### config.mk
export PLATFORM = ihp-sg13g2
export DESIGN_NAME = sink_arbiter
export DESIGN_NICKNAME = d
export VERILOG_FILES = /design/src/rtl/sink_arbiter.sv
export SDC_FILE = /design/constraint.sdc
export NUM_CORES = 1
export LEC_CHECK = 0
export BUFFER_PORTS_ARGS = -buffer_cell sg13g2_buf_2
export CELL_PAD_IN_SITES_DETAIL_PLACEMENT = 0
export CELL_PAD_IN_SITES_GLOBAL_PLACEMENT = 1
export CORE_ASPECT_RATIO = 0.8
export CORE_MARGIN = 20
export CORE_UTILIZATION = 40
export DETAILED_ROUTE_END_ITERATION = 8
export PLACE_DENSITY = 0.71
export REMOVE_ABC_BUFFERS = 1
export SYNTH_ARGS = -nofsm -noshare
export SYNTH_HDL_FRONTEND = slang
export SYNTH_SLANG_ARGS = --single-unit
export TNS_END_PERCENT = 1
### constraint.sdc
create_clock -name clk -period 1.82 [get_ports clk]
set_clock_uncertainty 0.15 [all_clocks]
set_input_delay 0.182 -clock clk [delete_from_list [all_inputs] [get_ports clk]]
set_output_delay 0.182 -clock clk [all_outputs]
set_load 0.02 [all_outputs]
### src/rtl/sink_arbiter.sv
// Round-robin sink arbiter: grants one ready node port at a time, pulses its
// read for one cycle and queues the captured value in a FIFO for a downstream
// consumer.
// Optional build macro: SINK_ARB_CLAMP_EN saturates captured values to
// [-999, 999] (signed) before they enter the FIFO.
module sink_arbiter #(
  parameter int unsigned N     = 4,
  parameter int unsigned DEPTH = 8,
  parameter int unsigned W     = 11
) (
  input  logic                       clk,
  input  logic                       rst,
  input  logic [N-1:0]               rready,
  input  logic [N*W-1:0]             in,
  output logic [N-1:0]               read,
  output logic [$clog2(N)-1:0]       grant_id,
  output logic                       out_valid,
  output logic [W-1:0]               out_data,
  input  logic                       out_read,
  output logic [$clog2(DEPTH):0]     count
);

  localparam int unsigned NW  = $clog2(N);
  localparam int unsigned NW1 = NW + 1;
  localparam int unsigned AW  = $clog2(DEPTH);
  localparam int unsigned CW  = AW + 1;

  typedef enum logic {IDLE, ACK} state_t;

  state_t         state, state_next;
  logic [NW-1:0]  ptr, ptr_next, grant_next;
  logic [N-1:0]   read_next;
  logic [CW-1:0]  count_next;
  logic [AW-1:0]  rd_idx, wr_idx, rd_idx_next, wr_idx_next;
  logic [W-1:0]   mem [DEPTH];

  logic [2*N-1:0] rr_dbl;
  logic [N-1:0]   rr_rot;
  logic [NW-1:0]  rr_off;
  logic [NW1-1:0] rr_sum, g_inc;
  logic [NW-1:0]  g_c, g_next_ptr_c;
  logic           push_c, pop_c;
  logic [W-1:0]   in_sel_c, push_data_c;

  // Rotate requests so bit 0 is the port at ptr, find the first set bit and map back
  always_comb begin
    rr_dbl = {rready, rready} >> ptr;
    rr_rot = rr_dbl[N-1:0];
    rr_off = '0;
    for (int k = N - 1; k >= 0; k--) begin
      if (rr_rot[k]) rr_off = NW'(k);
    end
    rr_sum = {1'b0, ptr} + {1'b0, rr_off};
    if (rr_sum >= NW1'(N)) rr_sum = rr_sum - NW1'(N);
    g_c   = rr_sum[NW-1:0];
    g_inc = {1'b0, g_c} + NW1'(1);
    if (g_inc >= NW1'(N)) g_inc = '0;
    g_next_ptr_c = g_inc[NW-1:0];
  end

  // Select the granted port's data and optionally saturate it
  always_comb begin
    in_sel_c = '0;
    for (int k = 0; k < N; k++) begin
      if (g_c == NW'(k)) in_sel_c = in[k*W +: W];
    end
`ifdef SINK_ARB_CLAMP_EN
    if ($signed(in_sel_c) > $signed(W'(999)))
      push_data_c = W'(999);
    else if ($signed(in_sel_c) < $signed(W'(-999)))
      push_data_c = W'(-999);
    else
      push_data_c = in_sel_c;
`else
    push_data_c = in_sel_c;
`endif
  end

  // Next-state and register-input logic; grants only from IDLE with registered room
  always_comb begin
    state_next  = state;
    read_next   = '0;
    grant_next  = grant_id;
    ptr_next    = ptr;
    push_c      = 1'b0;
    case (state)
      IDLE: begin
        if ((count < CW'(DEPTH)) && (|rready)) begin
          push_c         = 1'b1;
          read_next[g_c] = 1'b1;
          grant_next     = g_c;
          ptr_next       = g_next_ptr_c;
          state_next     = ACK;
        end
      end
      ACK:     state_next = IDLE;
      default: state_next = IDLE;
    endcase
    pop_c       = out_read && (count != '0);
    count_next  = count + CW'(push_c) - CW'(pop_c);
    wr_idx_next = push_c ? wr_idx + 1'b1 : wr_idx;
    rd_idx_next = pop_c  ? rd_idx + 1'b1 : rd_idx;
  end

  // State and control registers
  always_ff @(posedge clk or posedge rst) begin
    if (rst) begin
      state     <= IDLE;
      read      <= '0;
      grant_id  <= '0;
      ptr       <= '0;
      count     <= '0;
      rd_idx    <= '0;
      wr_idx    <= '0;
      out_valid <= 1'b0;
    end else begin
      state     <= state_next;
      read      <= read_next;
      grant_id  <= grant_next;
      ptr       <= ptr_next;
      count     <= count_next;
      rd_idx    <= rd_idx_next;
      wr_idx    <= wr_idx_next;
      out_valid <= (count_next != '0);
    end
  end

  // FIFO storage; contents are don't-care while count excludes them
  always_ff @(posedge clk) begin
    if (push_c) mem[wr_idx] <= push_data_c;
  end

  assign out_data = (count != '0) ? mem[rd_idx] : '0;

endmodule

Word-level counts from Yosys, hierarchy flattened
Memory sizes are Yosys's and may differ from the RTL's.
Cells that the tools add are included.
- memories kept: 1
- output and inout port bits: 22
- bits in writable memories: 88
- logic and storage cells: 54
- bits in registers: 20
- memories (memory ; words ; width ; rd ports ; clocked after memory_dff ; write ports ; RTL line ; text):
    mem ; 8 ; 11 ; 1 ; 0 ; 1 ; 35 ; logic [W-1:0] mem [DEPTH];
- $add $sub $neg: 7
- magnitude comparators: 5
- shift-type cells: 1
- bitwise logic cells: 1
- eq/ne operators: 3
- muxes and demuxes: 20
- reduce and logical (&&, ||, !) cells: 8
- operators by type and width (cell ; count):
    $mux W11 ; 5
    $mux W2 ; 6
    $mux W4 ; 2
    $reduce_bool A4 Y1 ; 2
    $shr A8 B2 Y4 ; 1
    $add A3 B1 Y3 const B ; 2
    $ge A3 B3 Y1 const B ; 2
    $mux W1 ; 5
    $add A4 B1 Y4 ; 1
    $eq A2 B2 Y1 const B ; 2
    $lt A4 B4 Y1 const B ; 1
    $reduce_or A4 Y1 ; 1
    $sub A4 B1 Y4 ; 1
    $add A2 B1 Y3 const B ; 1
    $add A2 B2 Y3 ; 1
    $logic_and A1 B1 Y1 ; 3
    $lt A2 B3 Y1 const B ; 1
    $demux W1 S2 ; 1
    $eq A2 B1 Y1 const B ; 1
    $ge A2 B1 Y1 const B ; 1
    $logic_not A2 Y1 ; 1
    $pmux W1 S2 ; 1
    $reduce_and A2 Y1 ; 1
    $sub A2 B1 Y2 const B ; 1
    $not A1 Y1 ; 1

Depth between registers and ports, before layout
Gate-level depths: netlist of the first run.
- depth after elaboration: 14
- gate-level depth with buffers: 11
- mapped depth without buffers: 6

Worst setup path before layout of the first run
OpenSTA, ideal clock, no wires.
- kind: reg-to-output
- from: register rd_idx[0]
- to: output out_data[2]
- slack: 0.328 ns
- arrival time: 1.160 ns
- buffers on the path: 2
- cell stages (with the launch flop): 6
- path through: dfrbpq_1 > buf_1 > buf_1 > mux4_1 > nand2_1 > a21oi_1
- word-level cells in the longest chain between the ends: 2
- ends and longest elaborated chain (item ; RTL line ; text):
    from (decl) ; 34 ; logic [AW-1:0] rd_idx, wr_idx, rd_idx_next, wr_idx_next;
    from (signal assigned) ; 122 ; rd_idx <= rd_idx_next;
    $mem_v2 Z8 W11 ; n/a ;
    $mux W11 ; 133 ; assign out_data = (count != '0) ? mem[rd_idx] : '0;
    to (decl) ; 18 ; output logic [W-1:0] out_data,
No other way between the ends.

Worst setup path after layout of the first run
- from: register rd_idx[0]
- to: output out_data[3]
Same word-level chain as after synthesis.

==> flow_summary.json, run 1 <==
{
  "status": "finished with violations",
  "violations": "fanout limit",
  "fillCellCount": 1540,
  "initial_utilization": 0.4099,
  "slowest_delay_ns": 0.30,
  "ant_nets": 0,
  "grt_pass1_vias": 5250,
  "synth_flop_cell": "dfrbpq_1",
  "wirelength_um": 22540,
  "dr_wl_metal4_um": 334,
  "drcViolationCount": 0,
  "drt-pass1-iter-count": 4,
  "cp.required_ns": 1.49,
  "hold_viol_final": 0,
  "clockBufferDepth": 2,
  "finalSetupViolCount": 0,
  "place_inst": 813,
  "synth_warnings": 1,
  "htreeDepth": 4,
  "yosysTopAreaCellShare": 0.4913,
  "hp-class": "in -> async",
  "critPathMaxFanout": 8,
  "port_buffers": 72,
  "post-dp-hpwl_um": 18180,
  "path_common_cell": "buf_2",
  "vias_per_cell": 5.909,
  "use_metal3": 0.1240,
  "cp-start-kind": "flip-flop",
  "overflow": 0,
  "seq_area_frac_synth": 0.4913,
  "drv_fanout": 1,
  "cts_tree": "built",
  "grt_util_metal4": 0.0001091,
  "die_y_um": 186.8,
  "routedWlPerCell_um": 26.96,
  "clock_latency_ns": 0.31,
  "tap_cells": 0,
  "grt-busiest-layer": "Metal2",
  "period_needed_ns": 1.725,
  "antenna_found_initial": 0,
  "fmax_mhz": 579.6,
  "relSlewSlack": 0.8249,
  "final_common_cell": "dfrbpq_1",
  "vdd.ir_drop.worst_v": 0.01635,
  "grtUsageTotal": 0.07480,
  "synth.largest_area_cell": "dfrbpq_1",
  "place.gp.congestion": 0.4887,
  "rows": 38,
  "fin_util": 0.4967,
  "numCtsBuffers": 17,
  "root_buffer": "buf_8",
  "cts_sinks": 108,
  "arrival_ns": 1.39,
  "path_cells": "buf_2, mux4_1, nand2_1, a21oi_1, buf_2",
  "drive_above_1_share": 0.1627,
  "netlist_area_mm2": 0.01077,
  "final_cells": 836,
  "grt_pass1_wl_um": 35830,
  "crit_type": "reg -> out",
  "cts.clk_slew.worst_paths_ns": 0.03,
  "fin_nets": 885,
  "grt_max_degree": 17,
  "cap_violations": 0,
  "ios": 73,
  "synth_cell_types": 29,
  "syn_inst": 632,
  "dpl_cell_area_mm2": 0.01221,
  "dr_wl_metal3_um": 10360,
  "dieArea_mm2": 0.04173,
  "metal2Wirelength_um": 11850,
  "min_period_over_period": 0.9480,
  "diodes": 0,
  "setup_ws_ns": 0.09464,
  "endpoint_kind": "output pin",
  "synth_area_leaders": "dfrbpq_1 49%, mux4_1 7.8%, o21ai_1 5.6%",
  "p_leak_nw": 897.2,
  "tightest_slew_ns": 0.4391,
  "die_x_um": 223.4,
  "slowest_stage": "mux4_1",
  "finalMaxSlewViolations": 0,
  "fin_hold_ws_ns": 0.08810,
  "p_per_area_mw_per_mm2": 793.8,
  "use_metal2": 0.1826,
  "rsz0062_at_grt": "yes",
  "coreArea_mm2": 0.02627,
  "design_area_mm2": 0.01305,
  "synthToLayoutAreaGrowth_pct": 21.16,
  "synth_seq_cells": 108,
  "drtIter0Drc": 301,
  "vias": 4940,
  "final_cell_mix": "107 x dfrbpq_1, 93 x buf_2, 88 x tiehi, 72 x nand2_1, 67 x o21ai_1",
  "pre_cts_slack_ns": 0.03411,
  "syn_area_per_cell_um2": 17.04
}
stage by stage:
step / TNS, ns / total power, mW
finish: 0 / 10.36
floorplan: -5.698 / 7.176
CTS: 0 / 10.42
global route: -0.2701 / 10.92
global placement: 0 / 8.302
detailed placement: 0 / 8.402
cells by family after synthesis:
logic type | count (synthesis) | synth area share
flip-flops | 108 | 0.4913
buffers and inverters | 105 | 0.07818
multiplexers | 22 | 0.07784
other | 1 | 0.0006740
AND/OR/NAND/NOR | 223 | 0.1892
AO/OA/AOI/OAI | 165 | 0.1520
XOR/XNOR | 8 | 0.01078
state kept, by name, summed over array words and instances, names as in the netlist:
| name | cells |
|---|---|
| out_valid | 1 |
| wr_idx | 3 |
| state | 1 |
| rd_idx | 3 |
| count | 4 |
| mem | 88 |
| read | 4 |
| grant_id | 2 |
| ptr | 2 |
path summary, 6_finish.rpt:
kind | from | endpoint | slack, ns | cells after the start
max | rd_idx[0]$_DFFE_PP0P_ | out_data[3] | 0.09 | 5
min in group clk | rready[1] | read[0]$_DFF_PP0_ | 0.10 | 5
max in group asynchronous | rst | count[3]$_DFF_PP0_ | 1.14 | 3
min | rst | wr_idx[0]$_DFFE_PP0P_ | 0.09 | 2
max reg2reg | ptr[0]$_DFFE_PP0P_ | mem[1][9]$_DFFE_PP_ | 0.15 | 8
min reg2reg | mem[5][1]$_DFFE_PP_ | mem[5][1]$_DFFE_PP_ | 0.13 | 2
routing by layer:
metal | share of wire | up-vias
Metal4 | 0.015 | 0
Metal3 | 0.46 | 79
Metal2 | 0.53 | 2260
Metal5 | 0 | -
Metal1 | - | 2601
timing repair:
action | 4_1_cts | 5_1_grt
hold buffers | 2 | 0
gates resized for setup | 0 | 13
hold endpoints to repair | 4 | 0
setup buffers | 0 | 0
endpoints found under the setup margin | 0 | 83
final cells by class:
class	count	area, µm²	share of cell area
multi-input combinational	418	4638	0.3554
sequential	108	5293	0.4056
clock buffer	17	749.3	0.05743
tie	88	638.7	0.04895
inverter	46	250.4	0.01919
timing repair buffer	155	1457	0.1117
clock inverter	4	21.77	0.001669
synth_stat cells, types with 6 or more instances:
cell type  number
a21oi_1        65
a221oi_1       14
nand3b_1       13
nand2b_1       19
o21ai_1        67
buf_1          34
nor2_1         53
buf_8           7
nand2_1        72
mux4_1         22
nor4_2         13
nor2b_1         8
nor3_1         25
dfrbpq_1      108
inv_1          46
buf_2          15
xnor2_1         8
a21o_1         16
and2_1          6
worst max-delay path: cells and delay by family (launching register included):
family | cells | cell delay [ns]
buf+inv | 2 | 0.37
mux | 1 | 0.30
flops | 1 | 0.27
compound gates | 1 | 0.08
simple gates | 1 | 0.06
power breakdown:
part           internal (mW)  switching (mW)
registers               4.62           0.440
clock network           1.32           0.672
logic                   1.59            1.71
Power figures use the tool's default switching activity.
==> run 2: changes to the inputs <==
- CORE_MARGIN: 20 -> 25
- CORE_UTILIZATION: 40 -> 47
- PLACE_DENSITY: 0.71 -> 0.81
- SLEW_MARGIN: unset -> 20
==> run 2 against run 1 <==
The run still ends with fanout limit unresolved. Setup slack lost 0.012 ns. Clock power about the same. Sequential share of layout area grew 0.23 points. Final area fell by 0.57%. Via count rose by 0.26%. Count of clock-buffer cells in the layout unchanged. Die area fell by 2.6%. Critical path type is now reg -> reg. Largest power group unchanged.
==> flow_summary.json, run 2 (synthesized netlist as in run 1, its figures left out) <==
{
  "hp-class": "in -> reg",
  "fin_setup_tns_ns": 0,
  "fin_nets": 885,
  "tap_cells": 0,
  "place_inst": 813,
  "diodes": 0,
  "p_leak_nw": 659.6,
  "fin_util": 0.5820,
  "dieArea_mm2": 0.04064,
  "reg_top3": "mem: 88 flops, count: 4 flops, read: 4 flops",
  "min_period_over_period": 0.9548,
  "root_buffer": "buf_8",
  "grtUsageTotal": 0.07192,
  "vdd.ir_drop.worst_v": 0.01023,
  "final_cell_mix": "107 x dfrbpq_1, 88 x tiehi, 87 x buf_2, 72 x nand2_1, 67 x o21ai_1",
  "grt_pass1_wl_um": 34000,
  "cap_violations": 0,
  "largest_reg_flops": 88,
  "wirelength_um": 21410,
  "antenna_found_initial": 0,
  "path_buf_inv": 1,
  "synthToLayoutAreaGrowth_pct": 20.47,
  "finalSetupViolCount": 0,
  "dpl_cell_area_mm2": 0.01213,
  "drive_above_1_share": 0.1531,
  "grt_max_degree": 17,
  "ios": 73,
  "slowest_stage": "nor4_2",
  "cts_sinks": 108,
  "crit_type": "reg -> reg",
  "clockBufferDepth": 2,
  "period_needed_ns": 1.738,
  "htreeDepth": 4,
  "path_common_cell": "a21oi_1",
  "endpoint_kind": "flip-flop",
  "port_buffers": 72,
  "ant_nets": 0,
  "die_y_um": 185.4,
  "post-dp-hpwl_um": 16950,
  "drv_fanout": 1,
  "final_cells": 836,
  "power_mw": 10.32,
  "cts.clk_slew.worst_paths_ns": 0.03,
  "arrival_ns": 1.74,
  "path_delay_family": "compound AO/OA/AOI/OAI gates",
  "overflow": 0,
  "rsz0062_at_grt": "yes",
  "initial_utilization": 0.4831,
  "vias_per_cell": 5.925,
  "rows": 35,
  "violations": "fanout limit",
  "p_per_area_mw_per_mm2": 795.1,
  "routedWlPerCell_um": 25.61,
  "clock_latency_ns": 0.30,
  "die_x_um": 219.2,
  "drt-pass1-iter-count": 4,
  "vias": 4953,
  "critPathMaxFanout": 8,
  "finalMaxSlewViolations": 0,
  "numCtsBuffers": 17,
  "cts_tree": "built",
  "design_area_mm2": 0.01297,
  "fmax_mhz": 575.4,
  "tightest_slew_ns": 0.4722,
  "cp.required_ns": 1.82,
  "largest-register": "mem",
  "relSlewSlack": 0.8117,
  "final_common_cell": "dfrbpq_1",
  "place.gp.congestion": 0.4896,
  "path_cells": "inv_1, a21oi_1, o21ai_1, nor4_2, a21oi_1",
  "slowest_delay_ns": 0.44,
  "cp-start-kind": "flip-flop",
  "drcViolationCount": 0,
  "status": "finished with violations",
  "hold_viol_final": 0,
  "coreArea_mm2": 0.02229,
  "grt_pass1_vias": 5132,
  "drtIter0Drc": 351
}
## run 2: changes by cell type in the layout (fill, tap and decap cells not counted), moves of 5 or more
cell / change
buf_2: -6
buf_8: -5
buf_4: +5
buf_1: +7
## run 2: path summary, 6_finish.rpt
kind / from / cells past startpoint / to / slack, ns
max: ptr[1]$_DFFE_PP0P_ / 5 / mem[0][9]$_DFFE_PP_ / 0.08
min: rready[3] / 3 / read[0]$_DFF_PP0_ / 0.06
max reg2reg: ptr[1]$_DFFE_PP0P_ / 5 / mem[0][9]$_DFFE_PP_ / 0.08
min reg2reg: mem[6][10]$_DFFE_PP_ / 2 / mem[6][10]$_DFFE_PP_ / 0.13
max in group asynchronous: rst / 3 / wr_idx[1]$_DFFE_PP0P_ / 1.14
min in group asynchronous: rst / 2 / read[1]$_DFF_PP0_ / 0.09
## run 2: worst reg2reg max path, stage by stage (launching register included)
cell and delay [ns]:
dfrbpq_1 0.27, inv_1 0.16, a21oi_1 0.28, o21ai_1 0.14
nor4_2 0.44, a21oi_1 0.16
## run 2: layout make-up
class	count	area [µm²]
tie cells	88	638.7
flip-flops and latches	108	5293
inverters	46	250.4
repair buffers	155	1392
multi-input cells	418	4629
clock buffers	17	749.3
clock inverters	4	21.77
fillers	1180	9317
## run 2: what timing repair did
| action | 4_1_cts | 5_1_grt |
|---|---|---|
| setup buffers | 0 | 1 |
| setup endpoints to repair | 0 | 84 |
| hold buffers | 1 | 0 |
| resized for setup | 0 | 12 |
| hold endpoints to repair | 4 | 0 |
## run 2: report_power, final
group	total, mW	switching (mW)	internal [mW]
registers	5.06	0.436	4.62
logic	3.26	1.67	1.59
clock network	1.99	0.670	1.32
total	10.3	2.78	7.54
## run 2: metrics by stage
step | hold slack (ns) | worst slack [ns]
after floorplan | 0.1122 | -0.1799
after global placement | 0.1207 | 0.1063
after detailed placement | 0.1257 | 0.05437
after CTS | 0.02255 | 0.0007245
after global routing | 0.03440 | -0.05008
final | 0.05706 | 0.08222
## run 2: per-layer routing
layer   GRT usage  routed length, µm  vias up
Metal1          -                  -     2594
Metal3     0.1165               9610      102
Metal2     0.1778              11360     2254
Metal4  0.0004403                431        3
Metal5          0                  7        -
==> run 3: changes to the inputs <==
- PLACE_DENSITY: 0.81 -> 0.86
==> run 3 against run 2 <==
The flow still finishes with violations (fanout limit). Final area is 0.81% higher. Utilization rose by 0.47 points. Sequential power about the same. Die area did not move. Cell count increased by 0.72%. Clock power barely moved. Largest power group unchanged.
==> flow_summary.json, run 3 (synthesized netlist as in run 1, its figures left out) <==
{
  "tightest_slew_ns": 0.4824,
  "design_area_mm2": 0.01308,
  "fmax_mhz": 585.8,
  "die_x_um": 219.2,
  "place.gp.congestion": 0.4980,
  "reg_top3": "mem: 88 flops, count: 4 flops, read: 4 flops",
  "drcViolationCount": 0,
  "largest_reg_flops": 88,
  "rows": 35,
  "fin_hold_ws_ns": 0.05971,
  "ant_nets": 0,
  "numCtsBuffers": 17,
  "clock_latency_ns": 0.30,
  "port_buffers": 72,
  "endpoint_kind": "flip-flop",
  "relSlewSlack": 0.8076,
  "rsz0062_at_grt": "no",
  "dpl_cell_area_mm2": 0.01224,
  "diodes": 0,
  "antenna_found_initial": 0,
  "fillCellCount": 1185,
  "drtIter0Drc": 313,
  "final_cells": 842,
  "cp-start-kind": "flip-flop",
  "routedWlPerCell_um": 26.43,
  "violations": "fanout limit",
  "hold_viol_final": 0,
  "p_leak_nw": 653.9,
  "coreArea_mm2": 0.02229,
  "dieArea_mm2": 0.04064,
  "finalSetupViolCount": 0,
  "finalMaxSlewViolations": 0,
  "overflow": 0,
  "final_common_cell": "dfrbpq_1",
  "arrival_ns": 1.71,
  "grt_pass1_wl_um": 35110,
  "vias": 4898,
  "htreeDepth": 4,
  "final_cell_mix": "107 x dfrbpq_1, 88 x tiehi, 85 x buf_2, 71 x nand2_1, 67 x o21ai_1",
  "vias_per_cell": 5.817,
  "min_period_over_period": 0.9380,
  "post-dp-hpwl_um": 17670,
  "crit_type": "reg -> reg",
  "p_per_area_mw_per_mm2": 791.9,
  "tap_cells": 0,
  "grtUsageTotal": 0.07496,
  "cp.required_ns": 1.82,
  "synthToLayoutAreaGrowth_pct": 21.45,
  "period_needed_ns": 1.707,
  "grt_max_degree": 17,
  "largest-register": "mem",
  "place_inst": 816,
  "clockBufferDepth": 2,
  "cap_violations": 0,
  "root_buffer": "buf_8",
  "power_mw": 10.36,
  "r2r_start": "ptr[1]$_DFFE_PP0P_",
  "drive_above_1_share": 0.1556,
  "wirelength_um": 22260,
  "fin_nets": 891,
  "cts_tree": "built",
  "cts_sinks": 108,
  "die_y_um": 185.4,
  "status": "finished with violations",
  "cts.clk_slew.worst_paths_ns": 0.03,
  "vdd.ir_drop.worst_v": 0.009049,
  "initial_utilization": 0.4831,
  "crit_start": "ptr[1]$_DFFE_PP0P_",
  "grt_pass1_vias": 5229,
  "drv_fanout": 1,
  "ios": 73,
  "hp-class": "in -> async",
  "critPathMaxFanout": 8,
  "drt-pass1-iter-count": 6
}
==> run 3: stage by stage <==
stage	setup TNS [ns]	worst slack [ns]	utilization
finish	0	0.1128	0.5867
global route	0	0.01189	0.5867
CTS	0	0.03693	0.5845
detailed placement	0	0.003272	0.5491
global placement	0	0.06638	0.5491
floorplan	-5.698	-0.1799	-
==> run 3: per-layer routing <==
metal / vias up / GRT usage / wire length [µm] / part of all wire
Metal1: 2614 / - / - / -
Metal2: 2205 / 0.1903 / 12270 / 0.55
Metal3: 77 / 0.1171 / 9535 / 0.43
Metal4: 2 / 0.001101 / 426 / 0.019
Metal5: - / 0 / 28 / 0.0013
==> run 3: cell type report <==
class                   count  area (µm²)  area share
clock buffers              17       749.3     0.05730
repair buffers            161        1490      0.1139
clock inverters             4       21.77    0.001665
inverters                  46       250.4     0.01915
multi-input cells         418        4636      0.3545
flip-flops and latches    108        5293      0.4047
tie cells                  88       638.7     0.04883
==> run 3: report_power, final <==
part	switching (mW)	internal (mW)
Sequential	0.454	4.62
Combinational	1.70	1.60
Clock	0.661	1.32
Total	2.81	7.54
==> run 3: what timing repair did <==
item / CTS / global route
hold buffers: 1 / 0
pin swaps: 0 / 3
gates resized for setup: 1 / 4
hold endpoints to repair: 3 / 0
setup buffers: 0 / 4
endpoints found under the setup margin: 1 / 59
==> run 3: worst paths after layout <==
path / end / slack [ns] / depth (start not counted)
worst max-delay path: mem[6][9]$_DFFE_PP_ / 0.11 / 8
worst min-delay path: grant_id[1]$_DFFE_PP0P_ / 0.06 / 2
worst max register to register: mem[6][9]$_DFFE_PP_ / 0.11 / 8
worst min register to register: mem[1][2]$_DFFE_PP_ / 0.14 / 2
max in group asynchronous: count[0]$_DFF_PP0_ / 1.19 / 3
min in group clk: ptr[1]$_DFFE_PP0P_ / 0.09 / 4
==> run 3: critical path: stages (launching register included) <==
cell and delay [ns]:
dfrbpq_1 0.26, buf_1 0.15, and2_1 0.12, a22oi_1 0.17, buf_8 0.15, a221oi_1 0.20
nor4_2 0.10, buf_2 0.15, o21ai_1 0.12
